$ cat config.mk
export PLATFORM = ihp-sg13g2
export DESIGN_NAME = pixel_dispatch_scheduler
export DESIGN_NICKNAME = d
export VERILOG_FILES = /design/src/rtl/pixel_dispatch_scheduler.sv
export SDC_FILE = /design/constraint.sdc
export NUM_CORES = 1
export LEC_CHECK = 0
export BUFFER_PORTS_ARGS = -buffer_cell sg13g2_buf_2
export CORE_MARGIN = 24
export CORE_UTILIZATION = 25
export CTS_BUF_LIST = sg13g2_buf_8
export DETAILED_ROUTE_END_ITERATION = 6
export PLACE_DENSITY = 0.42
export SETUP_SLACK_MARGIN = 0.4
export SLEW_MARGIN = 25
export SYNTH_ARGS = -nofsm -noshare
export SYNTH_HDL_FRONTEND = slang
export SYNTH_SLANG_ARGS = --single-unit
$ cat constraint.sdc
create_clock -name out_stream_aclk -period 1.7 [get_ports out_stream_aclk]
set_clock_uncertainty 0.15 [all_clocks]
set_input_delay 0.17 -clock out_stream_aclk [delete_from_list [all_inputs] [get_ports out_stream_aclk]]
set_output_delay 0.17 -clock out_stream_aclk [all_outputs]
set_load 0.02 [all_outputs]
$ cat src/rtl/pixel_dispatch_scheduler.sv
// Raster pixel scheduler: issues coordinates round-robin to NUM_ENG engines and retires
// their results in the same order through a one-stage AXI-Stream output register.
module pixel_dispatch_scheduler #(
   parameter int X_SIZE  = 640,
   parameter int Y_SIZE  = 480,
   parameter int XW      = 10,
   parameter int YW      = 9,
   parameter int NUM_ENG = 4
) (
   input  logic                  out_stream_aclk,
   input  logic                  periph_reset,
   input  logic                  start,
   input  logic                  continuous,
   output logic                  busy,
   output logic                  frame_done,
   output logic [NUM_ENG-1:0]    eng_req_valid,
   input  logic [NUM_ENG-1:0]    eng_req_ready,
   output logic [XW-1:0]         eng_x,
   output logic [YW-1:0]         eng_y,
   input  logic [NUM_ENG-1:0]    eng_rsp_valid,
   input  logic [32*NUM_ENG-1:0] eng_rsp_data,
   output logic [NUM_ENG-1:0]    eng_rsp_ready,
   output logic [31:0]           out_stream_tdata,
   output logic [3:0]            out_stream_tkeep,
   output logic                  out_stream_tvalid,
   input  logic                  out_stream_tready,
   output logic                  out_stream_tuser,
   output logic                  out_stream_tlast
);
   localparam int PW = (NUM_ENG > 1) ? $clog2(NUM_ENG) : 1;
   localparam logic [PW-1:0] LAST_ENG = PW'(NUM_ENG - 1);
   localparam logic [XW-1:0] LAST_X   = XW'(X_SIZE - 1);
   localparam logic [YW-1:0] LAST_Y   = YW'(Y_SIZE - 1);

   typedef enum logic [1:0] {S_IDLE, S_RUN, S_DRAIN} state_t;
   state_t r_state, w_state_nxt;

   logic [PW-1:0]      r_iptr, r_rptr;
   logic [XW-1:0]      r_x, r_rx;
   logic [YW-1:0]      r_y, r_ry;
   logic [NUM_ENG-1:0] r_pending;
   logic [31:0]        r_tdata;
   logic               r_tvalid, r_tuser, r_tlast, r_teof, r_frame_done;

   logic [NUM_ENG-1:0] w_ionehot, w_ronehot;
   logic               w_issue, w_retire, w_out_free, w_last_acc, w_iss_last;
   logic [31:0]        w_rsp_word;

   // One-hot pointer decodes keep indexing in range for any NUM_ENG.
   assign w_ionehot  = NUM_ENG'(1) << r_iptr;
   assign w_ronehot  = NUM_ENG'(1) << r_rptr;
   assign w_out_free = !r_tvalid || out_stream_tready;
   assign w_iss_last = (r_x == LAST_X) && (r_y == LAST_Y);
   assign w_last_acc = r_tvalid && out_stream_tready && r_teof;
   assign w_issue    = |(eng_req_valid & eng_req_ready);
   assign w_retire   = |(eng_rsp_ready & eng_rsp_valid);

   always_comb begin
      eng_req_valid = '0;
      eng_rsp_ready = '0;
      if (r_state == S_RUN && !(|(r_pending & w_ionehot)))
         eng_req_valid = w_ionehot;
      if (r_state != S_IDLE && (|(r_pending & w_ronehot)) && w_out_free)
         eng_rsp_ready = w_ronehot;
   end

   always_comb begin
      w_rsp_word = '0;
      for (int unsigned i = 0; i < NUM_ENG; i++)
         if (r_rptr == PW'(i)) w_rsp_word = eng_rsp_data[32*i +: 32];
   end

   always_comb begin
      w_state_nxt = r_state;
      case (r_state)
         S_IDLE:  if (start) w_state_nxt = S_RUN;
         S_RUN:   if (w_issue && w_iss_last) w_state_nxt = S_DRAIN;
         S_DRAIN: if (w_last_acc) w_state_nxt = continuous ? S_RUN : S_IDLE;
         default: w_state_nxt = S_IDLE;
      endcase
   end

   always_ff @(posedge out_stream_aclk) begin
      if (periph_reset) r_state <= S_IDLE;
      else              r_state <= w_state_nxt;
   end

   always_ff @(posedge out_stream_aclk) begin
      if (periph_reset) begin
         r_iptr       <= '0;
         r_rptr       <= '0;
         r_x          <= '0;
         r_y          <= '0;
         r_rx         <= '0;
         r_ry         <= '0;
         r_pending    <= '0;
         r_tdata      <= '0;
         r_tvalid     <= 1'b0;
         r_tuser      <= 1'b0;
         r_tlast      <= 1'b0;
         r_teof       <= 1'b0;
         r_frame_done <= 1'b0;
      end else begin
         r_frame_done <= w_last_acc;
         r_pending    <= (r_pending & ~(w_retire ? w_ronehot : '0)) | (w_issue ? w_ionehot : '0);
         if (w_issue) begin
            r_iptr <= (r_iptr == LAST_ENG) ? '0 : r_iptr + 1'b1;
            if (r_x == LAST_X) begin
               r_x <= '0;
               r_y <= (r_y == LAST_Y) ? '0 : r_y + 1'b1;
            end else begin
               r_x <= r_x + 1'b1;
            end
         end
         if (w_retire) begin
            r_rptr   <= (r_rptr == LAST_ENG) ? '0 : r_rptr + 1'b1;
            r_tdata  <= w_rsp_word;
            r_tvalid <= 1'b1;
            r_tuser  <= (r_rx == '0) && (r_ry == '0);
            r_tlast  <= (r_rx == LAST_X);
            r_teof   <= (r_rx == LAST_X) && (r_ry == LAST_Y);
            if (r_rx == LAST_X) begin
               r_rx <= '0;
               r_ry <= (r_ry == LAST_Y) ? '0 : r_ry + 1'b1;
            end else begin
               r_rx <= r_rx + 1'b1;
            end
         end else if (out_stream_tready) begin
            r_tvalid <= 1'b0;
            r_tuser  <= 1'b0;
            r_tlast  <= 1'b0;
            r_teof   <= 1'b0;
         end
      end
   end

   assign busy              = (r_state != S_IDLE);
   assign frame_done        = r_frame_done;
   assign eng_x             = r_x;
   assign eng_y             = r_y;
   assign out_stream_tdata  = r_tdata;
   assign out_stream_tkeep  = 4'hF;
   assign out_stream_tvalid = r_tvalid;
   assign out_stream_tuser  = r_tuser;
   assign out_stream_tlast  = r_tlast;
endmodule

After elaboration in Yosys (flattened, before gate mapping)

Cells that the tools add are included.
Widths: inputs -> output; s select.

Bits in registers: 85
Bits of input ports: 141
Output and inout bits: 68

Add/sub/neg operators: 6
Eq/ne operators: 13
Shift operators: 2
Multiplexer cells: 24
Bitwise operators: 7
Reduce and logical (&&, ||, !) cells: 25

Operator list:

| kind                  | count |
|---|---|
| $mux 32               | 4 |
| $add 10x1->10 const B | 2 |
| $and 4x4->4           | 5 |
| $eq 10x10->1 const B  | 2 |
| $mux 10               | 2 |
| $add 9x1->9 const B   | 2 |
| $eq 9x9->1 const B    | 2 |
| $mux 9                | 2 |
| $mux 4                | 4 |
| $reduce_or 4->1       | 4 |
| $logic_not 10->1      | 1 |
| $mux 2                | 5 |
| $logic_and 1x1->1     | 9 |
| $logic_not 9->1       | 1 |
| $eq 2x2->1 const B    | 4 |
| $shl 1x2->4 const A   | 2 |
| $mux 1                | 6 |
| $pmux 2 s3            | 1 |
| $add 2x1->2 const B   | 2 |
| $eq 2x1->1 const B    | 2 |
| $logic_not 2->1       | 2 |
| $ne 2x2->1 const B    | 2 |
| $not 4->4             | 1 |
| $or 4x4->4            | 1 |
| other kinds (6)       | 9 |

Longest topological paths before layout

Gate-level depths: netlist (run 1).

Depth in word-level cells: 12
Depth in mapped cells: 9

Worst setup path after synthesis (run 1)

Ideal clock, no wire load.

Kind: reg2reg
Start: register r_rptr[0]
End: register r_pending[0]
Setup time: 145 ps
Data arrival time: 1145 ps
Required time: 1405 ps
Slack: 260 ps
Cell stages (with the launch flop): 8
Buffers on the path: 3
Period minus slack after synthesis: 1440 ps
Path through: dfrbpq_1 > buf_8 > mux4_1 > nand3_1 > buf_4 > buf_4 > nor3_1 > a221oi_1

Word-level cells in the longest chain between the ends: 12

RTL lines:

| what                            | line | RTL |
|---|---|---|
| start, declared                 | 38   | `logic [PW-1:0] r_iptr, r_rptr;` |
| start signal, assigned          | 116  | `r_rptr <= (r_rptr == LAST_ENG) ? '0 : r_rptr + 1'b1;` |
| $shl 1x2->4 (*)                 | 51   | `assign w_ronehot = NUM_ENG'(1) << r_rptr;` |
| $and 4x4->4                     | 63   | `if (r_state != S_IDLE && (\|(r_pending & w_ronehot)) && w_out_free)` |
| $reduce_or 4->1                 | 63   |  |
| $logic_and 1x1->1 (2 in series) | 63   |  |
| $mux 4 (*)                      | 63   |  |
| net eng_rsp_ready[0]            | 22   | `output logic [NUM_ENG-1:0] eng_rsp_ready,` |
| $and 4x4->4 (*)                 | 56   | `assign w_retire = \|(eng_rsp_ready & eng_rsp_valid);` |
| $reduce_or 4->1 (*)             | 56   |  |
| $mux 4 (*)                      | 105  | `r_pending <= (r_pending & ~(w_retire ? w_ronehot : '0)) \| (w_issue ? w_ionehot : '0);` |
| $not 4->4 (*)                   | 105  |  |
| $and 4x4->4 (*)                 | 105  |  |
| $or 4x4->4 (*)                  | 105  |  |
| end signal, assigned            | 105  |  |
| end, declared                   | 41   | `logic [NUM_ENG-1:0] r_pending;` |

The timed path passes the listed nets; every way through them passes the cells marked *.
A chain may end at the register's enable or synchronous reset.

Worst setup path in the final report (run 1)

Start: register r_rptr[0]
End: register r_ry[0]

Word-level cells in the longest chain between the ends: 9

RTL lines:

| what                            | line | RTL |
|---|---|---|
| $shl 1x2->4 (*)                 | 51   |  |
| $and 4x4->4                     | 63   |  |
| $reduce_or 4->1                 | 63   |  |
| $logic_and 1x1->1 (2 in series) | 63   |  |
| $mux 4 (*)                      | 63   |  |
| $and 4x4->4 (*)                 | 56   |  |
| $reduce_or 4->1 (*)             | 56   |  |
| $reduce_and 2->1 (no line) (*)  | --   |  |
| end signal, assigned            | 124  | `r_ry <= (r_ry == LAST_Y) ? '0 : r_ry + 1'b1;` |
| end, declared                   | 40   | `logic [YW-1:0] r_y, r_ry;` |

Every way passes the cells marked *; elsewhere a longest branch is shown, timed or not.

==> metrics.log, run 1 <==
INFO  metric cts_tree = built
INFO  metric worst_skew_pair.late_latency = 240 ps
INFO  metric synthMostInstantiatedCell = dfrbpq_1
INFO  metric seqPwrFrac = 0.603
INFO  metric die_area = 57800 um^2
INFO  metric first_global_vias = 5414
INFO  metric wire_per_inst = 29.3 um
INFO  metric clock_sink_count = 85
INFO  metric grt_usage = 0.0636
INFO  metric p_per_area = 315 nW/um^2
INFO  metric grt_overflow = 0
INFO  metric critPathKind = flip-flop to flip-flop
INFO  metric chipWidth = 240 um
INFO  metric cts_max_path_buffers = 2
INFO  metric rows = 50
INFO  metric metal3_length = 11800 um
INFO  metric detail_route.wirelength.metal2 = 15900 um
INFO  metric cts_inserted_buffers = 17
INFO  metric unique_cell_type_count_in_the_yosys_netlist = 35
INFO  metric tns = 0 ps
INFO  metric ys_top_cells_by_area = dfrbpq_1 (45%), mux4_1 (14%), nand2_1 (6.6%), a21oi_1 (5.4%), nor2_1 (2.8%)
INFO  metric crit_required = 1670 ps
INFO  metric drt_pre_antenna_iters = 4
INFO  metric wirelength = 28000 um
INFO  metric worst_ir_drop_vdd = 9.97 mV
INFO  metric floorplan.initialDensity = 0.255
INFO  metric rsz0062_at_grt = true
INFO  metric power.share.clock = 0.292
INFO  metric avgViaCountPerCell = 5.32
INFO  metric detail_route.drc_violations = 0
INFO  metric core_ar = 36400 um^2
INFO  metric slew_violations = 0
INFO  metric netlist_instances = 525
INFO  metric endpoint_kind = flip-flop
INFO  metric syn2layout_area_growth = 56.6%
INFO  metric fanout_violations = 1
INFO  metric worst_pin_slew = 384 ps
INFO  metric final.setup.worst_slack = 195 ps
INFO  metric p_int = 3.77 mW
INFO  metric finish.net_count = 1086
INFO  metric failed_checks = fanout limit
INFO  metric postSynthRegisterBits = 85
INFO  metric critPathLaunchType = flip-flop
INFO  metric dr_wl_metal4 = 353 um
INFO  metric finalHoldViolations = 0
INFO  metric tapcell.inserted = 0
INFO  metric post_route_cells_drive_above_1_share = 0.432
INFO  metric postRouteAntennaNets = 0
INFO  metric power.share.switching = 0.175
INFO  metric netlist.area_leader.share = 0.450
INFO  metric worst_setup_hold_path_clk_slew = 30 ps
INFO  metric synth.yosys.seq_area_share = 0.450
INFO  metric chipHeight = 240 um
INFO  metric drtIter0Drc = 224
INFO  metric synthFlopType = dfrbpq_1
INFO  metric result_of_the_run = finished with violations
INFO  metric fin_crit = 1510 ps
INFO  metric hold_path_class = primary input to flip-flop
INFO  metric h-tree-depth = 4
INFO  metric setup-violations-final = 0
INFO  metric timing.slew.headroom = 0.847
INFO  metric grt_antenna_before_repair = 0
INFO  metric power.net_switching = 0.798 mW
INFO  metric share_of_the_clock_period_used_by_the_worst_path_after_layout = 0.885
INFO  metric synthesis.area_per_instance = 17.6 um^2
INFO  metric pin_count_of_the_biggest_net_entering_global_routing = 17
INFO  metric synth_area = 9260 um^2
INFO  metric grt_first_pass_wirelength = 40800 um
INFO  metric boundaryPins = 209
INFO  metric max_freq = 664 MHz
INFO  metric dr_total_vias = 5101
INFO  metric synth_area_leader_cell = dfrbpq_1
INFO  metric place_hpwl = 22100 um
INFO  metric crit_path_max_fanout = 8
INFO  metric maxCapViolCount = 0
INFO  metric postLayoutCoreUtil = 0.399
INFO  metric critical_path_arrival = 1470 ps
INFO  metric detailedPlace.worstSlack = 91.5 ps
INFO  metric root_buffer = buf_8
INFO  metric ys_top_cells_by_count = dfrbpq_1 (85), nand2_1 (84), a21oi_1 (55)
INFO  metric diodes = 0
INFO  metric whs = 54.0 ps
INFO  metric power_frac_comb = 0.104
INFO  metric place_congestion = 0.618
INFO  metric port_buffers = 204
INFO  metric power.static_leakage = 1450 nW
INFO  metric yosysWarnings = 1
[placed cells by master (no fill, tap or decap), types with 16 or more instances in the layout]
cell      instances
tiehi            89
a21oi_2          41
dfrbpq_1         66
o21ai_1          17
buf_1            90
nand2_2          36
buf_8            39
xnor2_1          16
nor2_1           33
nand2_1          49
dfrbpq_2         19
buf_2           224
inv_1            31
mux4_1           35
[state kept, by name (all words and copies together) (netlist names)]
name and flops:
out_stream_tvalid 1, r_ry 9, eng_x 10, r_state 2, frame_done 1, out_stream_tdata 32
out_stream_tuser 1, r_pending 4, r_rptr 2, out_stream_tlast 1, r_iptr 2, r_teof 1
r_rx 10, eng_y 9
[stage by stage]
step | instance area, um^2 | total power, mW | std cells
after floorplan | 9970 | 2.96 | 613
after detailed placement | 11800 | 3.13 | 823
final | 14500 | 4.56 | 958
after global placement | 11800 | 3.12 | 823
after global routing | 14500 | 4.74 | 958
after CTS | 13800 | 4.57 | 922
[kinds of logic (layout without fill, tap and decap cells)]
group | after synthesis | count (layout) | share of synthesized area
buffers and inverters | 67 | 412 | 0.0595
AO/OA/AOI/OAI | 83 | 83 | 0.0864
AND/OR/NAND/NOR | 231 | 231 | 0.223
multiplexers | 38 | 38 | 0.150
XOR/XNOR | 20 | 20 | 0.0313
flip-flops | 85 | 85 | 0.450
other | 1 | 89 | 0.000784
[metal layers]
metal   up-vias  part of all wire  global-route usage
Metal1     2733                 -                   -
Metal5        -                 0                   0
Metal3       56              0.42              0.0984
Metal2     2312              0.57               0.163
Metal4        0             0.013                   0
[final cells by class]
type	count	area (um^2)
clock buffers	17	401
clock inverters	15	81.6
fillers	2356	21900
inverters	17	98.0
multi-input cells	372	5070
flip-flops and latches	85	4200
tie cells	89	646
repair buffers	363	4010
[power groups by stage]
stage | combinational (mW) | clock, mW | sequential, mW
2_1_floorplan | 0.178 | 0 | 2.78
3_3_place_gp | 0.340 | 0 | 2.78
3_5_place_dp | 0.344 | 0 | 2.78
4_1_cts | 0.428 | 1.39 | 2.75
5_1_grt | 0.515 | 1.47 | 2.75
6_report | 0.476 | 1.33 | 2.75
[timing repair]
item                       CTS  global route
hold endpoints to repair     7             0
setup endpoints to repair   85            88
pin swaps                   63            58
hold buffers                 7             0
resized for setup          150            71
setup buffers               60            36
[final timing paths]
check | to | start | slack (ps) | depth (start not counted)
worst max-delay path | r_ry[0] | r_rptr[0] | 190 | 10
worst min register to register | out_stream_tdata[27] | out_stream_tdata[27] | 140 | 2
worst min-delay path | frame_done | out_stream_tready | 50 | 3
worst max register to register | r_ry[0] | r_rptr[0] | 190 | 10
[worst max-delay path, cell delays in order (launching register included)]
cell      delay [ps]
dfrbpq_2         190
mux4_1           230
nand3_1          100
buf_1             90
buf_2             90
buf_8             80
buf_16            80
buf_1             80
nor3_2           130
xnor2_1          130
nor2_1            50
Note: power is estimated with default switching activity, not from simulation.
==> run 2: changes to the inputs <==
--- a/config.mk
+++ b/config.mk
@@ -5,12 +5,14 @@
 export SDC_FILE = /design/constraint.sdc
 export NUM_CORES = 1
 export LEC_CHECK = 0
+export ABC_AREA = 1
 export BUFFER_PORTS_ARGS = -buffer_cell sg13g2_buf_2
 export CORE_MARGIN = 24
-export CORE_UTILIZATION = 25
+export CORE_UTILIZATION = 45
 export CTS_BUF_LIST = sg13g2_buf_8
+export CTS_CLUSTER_DIAMETER = 40
 export DETAILED_ROUTE_END_ITERATION = 6
-export PLACE_DENSITY = 0.42
+export PLACE_DENSITY = 0.7
 export SETUP_SLACK_MARGIN = 0.4
 export SLEW_MARGIN = 25
 export SYNTH_ARGS = -nofsm -noshare
==> metrics.log, run 2 <==
INFO  metric result_of_the_run = finished with violations
INFO  metric failed_checks = fanout limit
INFO  metric placed_cells_incl_taps = 940 (+14%)
INFO  metric grt_usage = 0.0976 (+0.0340)
INFO  metric fin_crit = 1630 ps (+127 ps)
INFO  metric netlist_instances = 631 (+20%)
INFO  metric worst_ir_drop_vdd = 7.74 mV (-22%)
INFO  metric power.static_leakage = 488 nW (-66%)
INFO  metric ys_top_cells_by_area = dfrbpq_1 (45%), a21oi_1 (7.6%), a22oi_1 (7.5%), nand2_1 (5.0%), o21ai_1 (4.2%)
INFO  metric drt_pre_antenna_iters = 5 (+1)
INFO  metric place_hpwl = 20700 um (-6.2%)
INFO  metric floorplan.initialDensity = 0.461 (+0.207)
INFO  metric whs = 33.1 ps (-20.9 ps)
INFO  metric pin_count_of_the_biggest_net_entering_global_routing = 17 (unchanged)
INFO  metric postSynthRegisterBits = 85 (unchanged)
INFO  metric share_of_the_clock_period_used_by_the_worst_path_after_layout = 0.960 (+0.0750)
INFO  metric p_per_area = 330 nW/um^2 (+4.8%)
INFO  metric hold_path_class = primary input to flip-flop
INFO  metric synth_area = 9230 um^2 (-0.37%)
INFO  metric synth_area_leader_cell = dfrbpq_1
INFO  metric syn2layout_area_growth = 50.5%
INFO  metric detail_route.wirelength.metal2 = 13600 um (-14%)
INFO  metric worst_pin_slew = 261 ps (-123 ps)
INFO  metric diodes = 0 (unchanged)
INFO  metric crit_path_max_fanout = 8 (unchanged)
INFO  metric clock_sink_count = 85 (unchanged)
INFO  metric netlist.area_leader.share = 0.451 (+0.00179)
INFO  metric ys_top_cells_by_count = dfrbpq_1 (85), a21oi_1 (77), a22oi_1 (64)
INFO  metric slew_violations = 0 (unchanged)
INFO  metric cts_max_path_buffers = 2 (unchanged)
INFO  metric avgViaCountPerCell = 5.38 (+1.1%)
INFO  metric mostFrequentLayoutCell = buf_2
INFO  metric place_congestion = 0.644 (+4.2%)
INFO  metric synthMostInstantiatedCell = dfrbpq_1
INFO  metric die_area = 36600 um^2 (-37%)
INFO  metric first_global_vias = 5708 (+5.4%)
INFO  metric worst_setup_hold_path_clk_slew = 30 ps (about the same)
INFO  metric chipHeight = 191 um (-20%)
INFO  metric timing.slew.headroom = 0.896 (+0.0490)
INFO  metric postLayoutCoreUtil = 0.694 (+0.295)
INFO  metric critPathKind = flip-flop to flip-flop
INFO  metric root_buffer = buf_8
INFO  metric boundaryPins = 209 (unchanged)
INFO  metric dr_total_vias = 5655 (+11%)
INFO  metric dr_wl_metal4 = 1110 um (+210%)
INFO  metric unique_cell_type_count_in_the_yosys_netlist = 33 (-5.7%)
INFO  metric rsz0062_at_grt = true
INFO  metric maxCapViolCount = 0 (unchanged)
INFO  metric finish.net_count = 1179 (+8.6%)
INFO  metric core_ar = 20000 um^2 (-45%)
INFO  metric grt_antenna_before_repair = 0 (unchanged)
INFO  metric drtIter0Drc = 307 (+37%)
INFO  metric final_cells = 1051 (+9.7%)
INFO  metric detailedPlace.worstSlack = 9.58 ps (-81.9 ps)
INFO  metric layout.cell_area.non_filler = 13900 um^2 (-4.3%)
INFO  metric max_freq = 612 MHz (-7.8%)
INFO  metric placed_cell_area = 11700 um^2 (-1.1%)
INFO  metric cts_inserted_buffers = 17 (unchanged)
INFO  metric fanout_violations = 1 (unchanged)
INFO  metric tns = 0 ps (unchanged)
INFO  metric detail_route.drc_violations = 0 (unchanged)
INFO  metric synthFlopType = dfrbpq_1
INFO  metric setup-violations-final = 0 (unchanged)
INFO  metric critical_path_arrival = 1590 ps (+120 ps)
INFO  metric finalPower = 4.58 mW (+0.35%)
INFO  metric crit_required = 1650 ps (-20 ps)
INFO  metric critPathLaunchType = flip-flop
INFO  metric cts_tree = built
INFO  metric fillers = 968 (-59%)
INFO  metric wire_per_inst = 25.9 um (-12%)
INFO  metric post_route_cells_drive_above_1_share = 0.419 (-0.0135)
INFO  metric worst_skew_pair.late_latency = 230 ps (about the same)
INFO  metric grt_overflow = 0 (unchanged)
INFO  metric endpoint_kind = flip-flop
INFO  metric synthesis.area_per_instance = 14.6 um^2 (-17%)
INFO  metric largest_register_ff_count = 32 (unchanged)
INFO  metric port_buffers = 204 (unchanged)
INFO  metric postRouteAntennaNets = 0 (unchanged)
INFO  metric synth.yosys.seq_area_share = 0.451 (+0.00179)
INFO  metric tapcell.inserted = 0 (unchanged)
INFO  metric final.setup.worst_slack = 67.3 ps (-127 ps)
INFO  metric wirelength = 27200 um (-3.1%)
INFO  metric h-tree-depth = 4 (unchanged)
INFO  metric most-common-layout-cells = buf_2 (230), tiehi (89), dfrbpq_1 (74), buf_1 (73), a22oi_1 (64)
INFO  metric rows = 37 (-26%)
INFO  metric yosysWarnings = 1 (unchanged)
INFO  metric metal3_length = 12400 um (+5.2%)
INFO  metric grt_first_pass_wirelength = 39900 um (-2.1%)
INFO  metric chipWidth = 191 um (-20%)
INFO  metric finalHoldViolations = 0 (unchanged)
[run 2: cell types whose count changed after synthesis, sizes merged, moves of 17 or more]
cell   before  now
a21oi      56   78
nand3      15   32
o21ai      17   43
mux4       35    0
a22oi       2   64
inv        17   56
and2        8   31
[run 2: worst max-delay path, cell delays in order (launching register included)]
cell	delay, ps
dfrbpq_2	230
inv_4	40
nor2_2	90
buf_1	100
buf_1	80
buf_1	70
buf_1	70
nand3_1	130
nand2_2	70
inv_2	30
nand2_2	70
buf_8	100
buf_16	80
buf_16	70
o21ai_1	60
a21oi_1	80
[run 2: cells by family (layout without fill, tap and decap cells)]
family                    count (synthesis)  in the layout  synth area share
DFF                                      85             85             0.451
other                                     1             89          0.000787
buffers and inverters                   100            432            0.0999
xor gates and xnor gates                 12             12            0.0189
and+or+nand+nor                         248            248             0.234
AOI/OAI and AO/OA                       185            185             0.195
[run 2: routing by layer]
metal,vias up,global-route usage,part of all wire
Metal1,2957,-,-
Metal2,2515,0.236,0.50
Metal3,177,0.160,0.46
Metal4,6,0.00343,0.041
Metal5,-,0,0.0023
[run 2: path summary, 6_finish.rpt]
path / start / end / slack (ps) / depth (start not counted)
setup / recovery: r_rptr[0] / out_stream_tdata[25] / 70 / 15
setup reg to reg: r_rptr[0] / out_stream_tdata[25] / 70 / 15
hold / removal: out_stream_tready / out_stream_tvalid / 30 / 4
hold reg to reg: eng_y[3] / eng_y[3] / 140 / 2
[run 2: layout make-up]
cell class,instances,area (um^2),share of cell area
clock buffer,17,401,0.0289
tie,89,646,0.0465
timing repair buffer,344,3670,0.264
clock inverter,15,81.6,0.00588
multi-input combinational,445,4560,0.328
sequential,85,4180,0.301
inverter,56,350,0.0252
[run 2: power breakdown]
group / internal, mW / switching [mW] / total (mW)
Clock: 0.755 / 0.549 / 1.30
Combinational: 0.271 / 0.239 / 0.510
Sequential: 2.75 / 0.0170 / 2.77
Total: 3.78 / 0.804 / 4.58
[run 2: timing repair]
action,4_1_cts,5_1_grt
setup buffers,60,17
pin swaps,36,27
resized for setup,108,82
hold endpoints to repair,4,0
setup endpoints to repair,87,91
hold buffers,2,0
==> run 3: changes to the inputs <==
--- a/config.mk
+++ b/config.mk
@@ -13,7 +13,7 @@
 export CTS_CLUSTER_DIAMETER = 40
 export DETAILED_ROUTE_END_ITERATION = 6
 export PLACE_DENSITY = 0.7
-export SETUP_SLACK_MARGIN = 0.4
+export SETUP_SLACK_MARGIN = 0.3
 export SLEW_MARGIN = 25
 export SYNTH_ARGS = -nofsm -noshare
 export SYNTH_HDL_FRONTEND = slang
==> constraint.sdc (replaced) <==
create_clock -name out_stream_aclk -period 2.1 [get_ports out_stream_aclk]
set_clock_uncertainty 0.15 [all_clocks]
set_input_delay 0.21 -clock out_stream_aclk [delete_from_list [all_inputs] [get_ports out_stream_aclk]]
set_output_delay 0.21 -clock out_stream_aclk [all_outputs]
set_load 0.02 [all_outputs]
==> metrics.log, run 3 (synthesized netlist as in run 2, its figures left out) <==
INFO  metric critical_path.top_delay_family = simple AND/OR/NAND/NOR gates
INFO  metric syn2layout_area_growth = 32.7%
INFO  metric postLayoutCoreUtil = 0.612 (-0.0824)
INFO  metric slew_violations = 0 (unchanged)
INFO  metric chipWidth = 191 um (unchanged)
INFO  metric critPathLaunchType = flip-flop
INFO  metric pin_count_of_the_biggest_net_entering_global_routing = 17 (unchanged)
INFO  metric core_ar = 20000 um^2 (unchanged)
INFO  metric fanout_violations = 1 (unchanged)
INFO  metric result_of_the_run = finished with violations
INFO  metric cp-startpoint = r_rptr[0]
INFO  metric power.share.switching = 0.171 (-0.00477)
INFO  metric finish.net_count = 1116 (-5.3%)
INFO  metric post_route_cells_drive_above_1_share = 0.291 (-0.128)
INFO  metric power.net_switching = 0.611 mW (-24%)
INFO  metric final.setup.worst_slack = 371 ps (+303 ps)
INFO  metric final_cells = 984 (-6.4%)
INFO  metric most-common-layout-cells = buf_2 (215), tiehi (89), dfrbpq_1 (83), a21oi_1 (77), a22oi_1 (64)
INFO  metric tns = 0 ps (unchanged)
INFO  metric critical_path_arrival = 1670 ps (+80 ps)
INFO  metric seqPwrFrac = 0.625 (+0.021)
INFO  metric port_buffers = 204 (unchanged)
INFO  metric worst_setup_hold_path_clk_slew = 30 ps (about the same)
INFO  metric mostFrequentLayoutCell = buf_2
INFO  metric ordered_cell_list_for_the_critical_path = nand2_2 -> inv_2 -> nand2_1 -> nand2_1 -> nor2_2 -> nor2_2 -> nand3_1 -> nand2_2 -> inv_2 -> nand2_2 -> buf_4 -> buf_2 -> o21ai_1 -> a21oi_1
INFO  metric power_frac_comb = 0.082 (-0.029)
INFO  metric boundaryPins = 209 (unchanged)
INFO  metric finalHoldViolations = 0 (unchanged)
INFO  metric avgViaCountPerCell = 5.53 (+2.8%)
INFO  metric drtIter0Drc = 359 (+17%)
INFO  metric power.share.clock = 0.292 (+0.007)
INFO  metric cts_max_path_buffers = 2 (unchanged)
INFO  metric dr_total_vias = 5443 (-3.7%)
INFO  metric die_area = 36600 um^2 (unchanged)
INFO  metric critical_path.most_common_cell = nand2_2
INFO  metric multiInputGateArea = 4160 um^2 (-8.8%)
INFO  metric placed_cells_incl_taps = 935 (-0.53%)
INFO  metric detail_route.drc_violations = 0 (unchanged)
INFO  metric place_hpwl = 21100 um (+1.8%)
INFO  metric clock_sink_count = 85 (unchanged)
INFO  metric worst_skew_pair.late_latency = 230 ps (about the same)
INFO  metric maxCapViolCount = 0 (unchanged)
INFO  metric crit_required = 2050 ps (+400 ps)
INFO  metric place_congestion = 0.592 (-8.1%)
INFO  metric detailedPlace.worstSlack = 250 ps (+240 ps)
INFO  metric grt_first_pass_wirelength = 37300 um (-6.5%)
INFO  metric timing.reg2reg.setup_slack = 370 ps (+300 ps)
INFO  metric fin_crit = 1730 ps (+96.7 ps)
INFO  metric crit_path_max_fanout = 8 (unchanged)
INFO  metric floorplan.initialDensity = 0.461 (unchanged)
INFO  metric grt_antenna_before_repair = 0 (unchanged)
INFO  metric finalPower = 3.58 mW (-22%)
INFO  metric worstHoldStart = eng_req_ready[0]
INFO  metric worst_path_largest_cell_delay = 220 ps (about the same)
INFO  metric diodes = 0 (unchanged)
INFO  metric rows = 37 (unchanged)
INFO  metric root_buffer = buf_8
INFO  metric hold_path_class = primary input to flip-flop
INFO  metric wirelength = 25400 um (-6.7%)
INFO  metric failed_checks = fanout limit
INFO  metric grt_usage = 0.0906 (-0.00695)
INFO  metric metal3_length = 9300 um (-25%)
INFO  metric first_global_vias = 5267 (-7.7%)
INFO  metric wire_per_inst = 25.8 um (-0.33%)
INFO  metric p_per_area = 292 nW/um^2 (-11%)
INFO  metric cts_inserted_buffers = 17 (unchanged)
INFO  metric drt_pre_antenna_iters = 4 (-1)
INFO  metric p_int = 2.97 mW (-21%)
INFO  metric worst_pin_slew = 248 ps (-13.1 ps)
INFO  metric cts_tree = built
INFO  metric power.static_leakage = 536 nW (+9.8%)
INFO  metric cp.buffers_inverters = 4 (-5)
INFO  metric detail_route.wirelength.metal2 = 14900 um (+9.7%)
INFO  metric timing.critical_path.slowest_stage_cell = dfrbpq_2
INFO  metric max_freq = 578 MHz (-5.6%)
INFO  metric timing.slew.headroom = 0.901 (+0.00524)
INFO  metric share_of_the_clock_period_used_by_the_worst_path_after_layout = 0.823 (-0.137)
INFO  metric largest_register_ff_count = 32 (unchanged)
INFO  metric grt_overflow = 0 (unchanged)
INFO  metric postRouteAntennaNets = 0 (unchanged)
INFO  metric rsz0062_at_grt = true
INFO  metric endpoint_kind = flip-flop
INFO  metric worst_ir_drop_vdd = 4.24 mV (-45%)
INFO  metric critPathKind = flip-flop to flip-flop
INFO  metric tapcell.inserted = 0 (unchanged)
INFO  metric ff_latch_area = 4170 um^2 (-0.39%)
INFO  metric crit-reg2reg-launch = r_rptr[0]
INFO  metric dr_wl_metal4 = 1180 um (+6.4%)
INFO  metric h-tree-depth = 4 (unchanged)
INFO  metric fillers = 1148 (+19%)
INFO  metric chipHeight = 191 um (unchanged)
INFO  metric setup-violations-final = 0 (unchanged)
## run 3: changes by cell type in the layout (fill, tap and decap cells not counted), sizes merged
cell and delta:
buf -63, inv -4
## run 3: final cells by class
cell class / instances / share of cell area
timing repair buffer: 281 / 0.202
tie: 89 / 0.0528
sequential: 85 / 0.340
clock inverter: 11 / 0.00489
multi-input combinational: 445 / 0.340
inverter: 56 / 0.0271
clock buffer: 17 / 0.0328
## run 3: layer usage
layer,track usage,vias up,part of all wire
Metal2,0.256,2441,0.59
Metal4,0.00306,2,0.046
Metal3,0.120,185,0.37
Metal1,-,2815,-
Metal5,0,-,0.00028
## run 3: worst reg2reg max path: stages, from the launching register on
cell and delay, ps:
dfrbpq_2 220, nand2_2 60, inv_2 70, nand2_1 70
nand2_1 60, nor2_2 60, nor2_2 120, nand3_1 140
nand2_2 90, inv_2 40, nand2_2 80, buf_4 140
buf_2 120, o21ai_1 70, a21oi_1 90
## run 3: through the flow
| step | hold slack [ps] | area [um^2] |
|---|---|---|
| floorplan | 116 | 9870 |
| global placement | 130 | 11500 |
| detailed placement | 147 | 11500 |
| CTS | 6.28 | 12000 |
| global route | 57.3 | 12200 |
| finish | 76.8 | 12200 |
## run 3: power groups by stage
stage          Sequential, mW  Clock, mW  Combinational [mW]
6_report                 2.24       1.05               0.295
5_1_grt                  2.24       1.12               0.326
4_1_cts                  2.24       1.07               0.283
3_5_place_dp             2.26          0               0.280
3_3_place_gp             2.26          0               0.275
2_1_floorplan            2.26          0               0.144
## run 3: worst paths after layout
check	to	depth (start not counted)
worst max-delay path	out_stream_tdata[0]	14
worst min-delay path	r_pending[0]	4
worst max register to register	out_stream_tdata[0]	14
worst min register to register	frame_done	2
## run 3: what timing repair did
| item | CTS | global route |
|---|---|---|
| endpoints found under the setup margin | 21 | 56 |
| setup buffers | 1 | 18 |
| hold endpoints to repair | 2 | 1 |
| hold buffers | 1 | 1 |
| resized for setup | 5 | 14 |
| pin swaps | 0 | 7 |
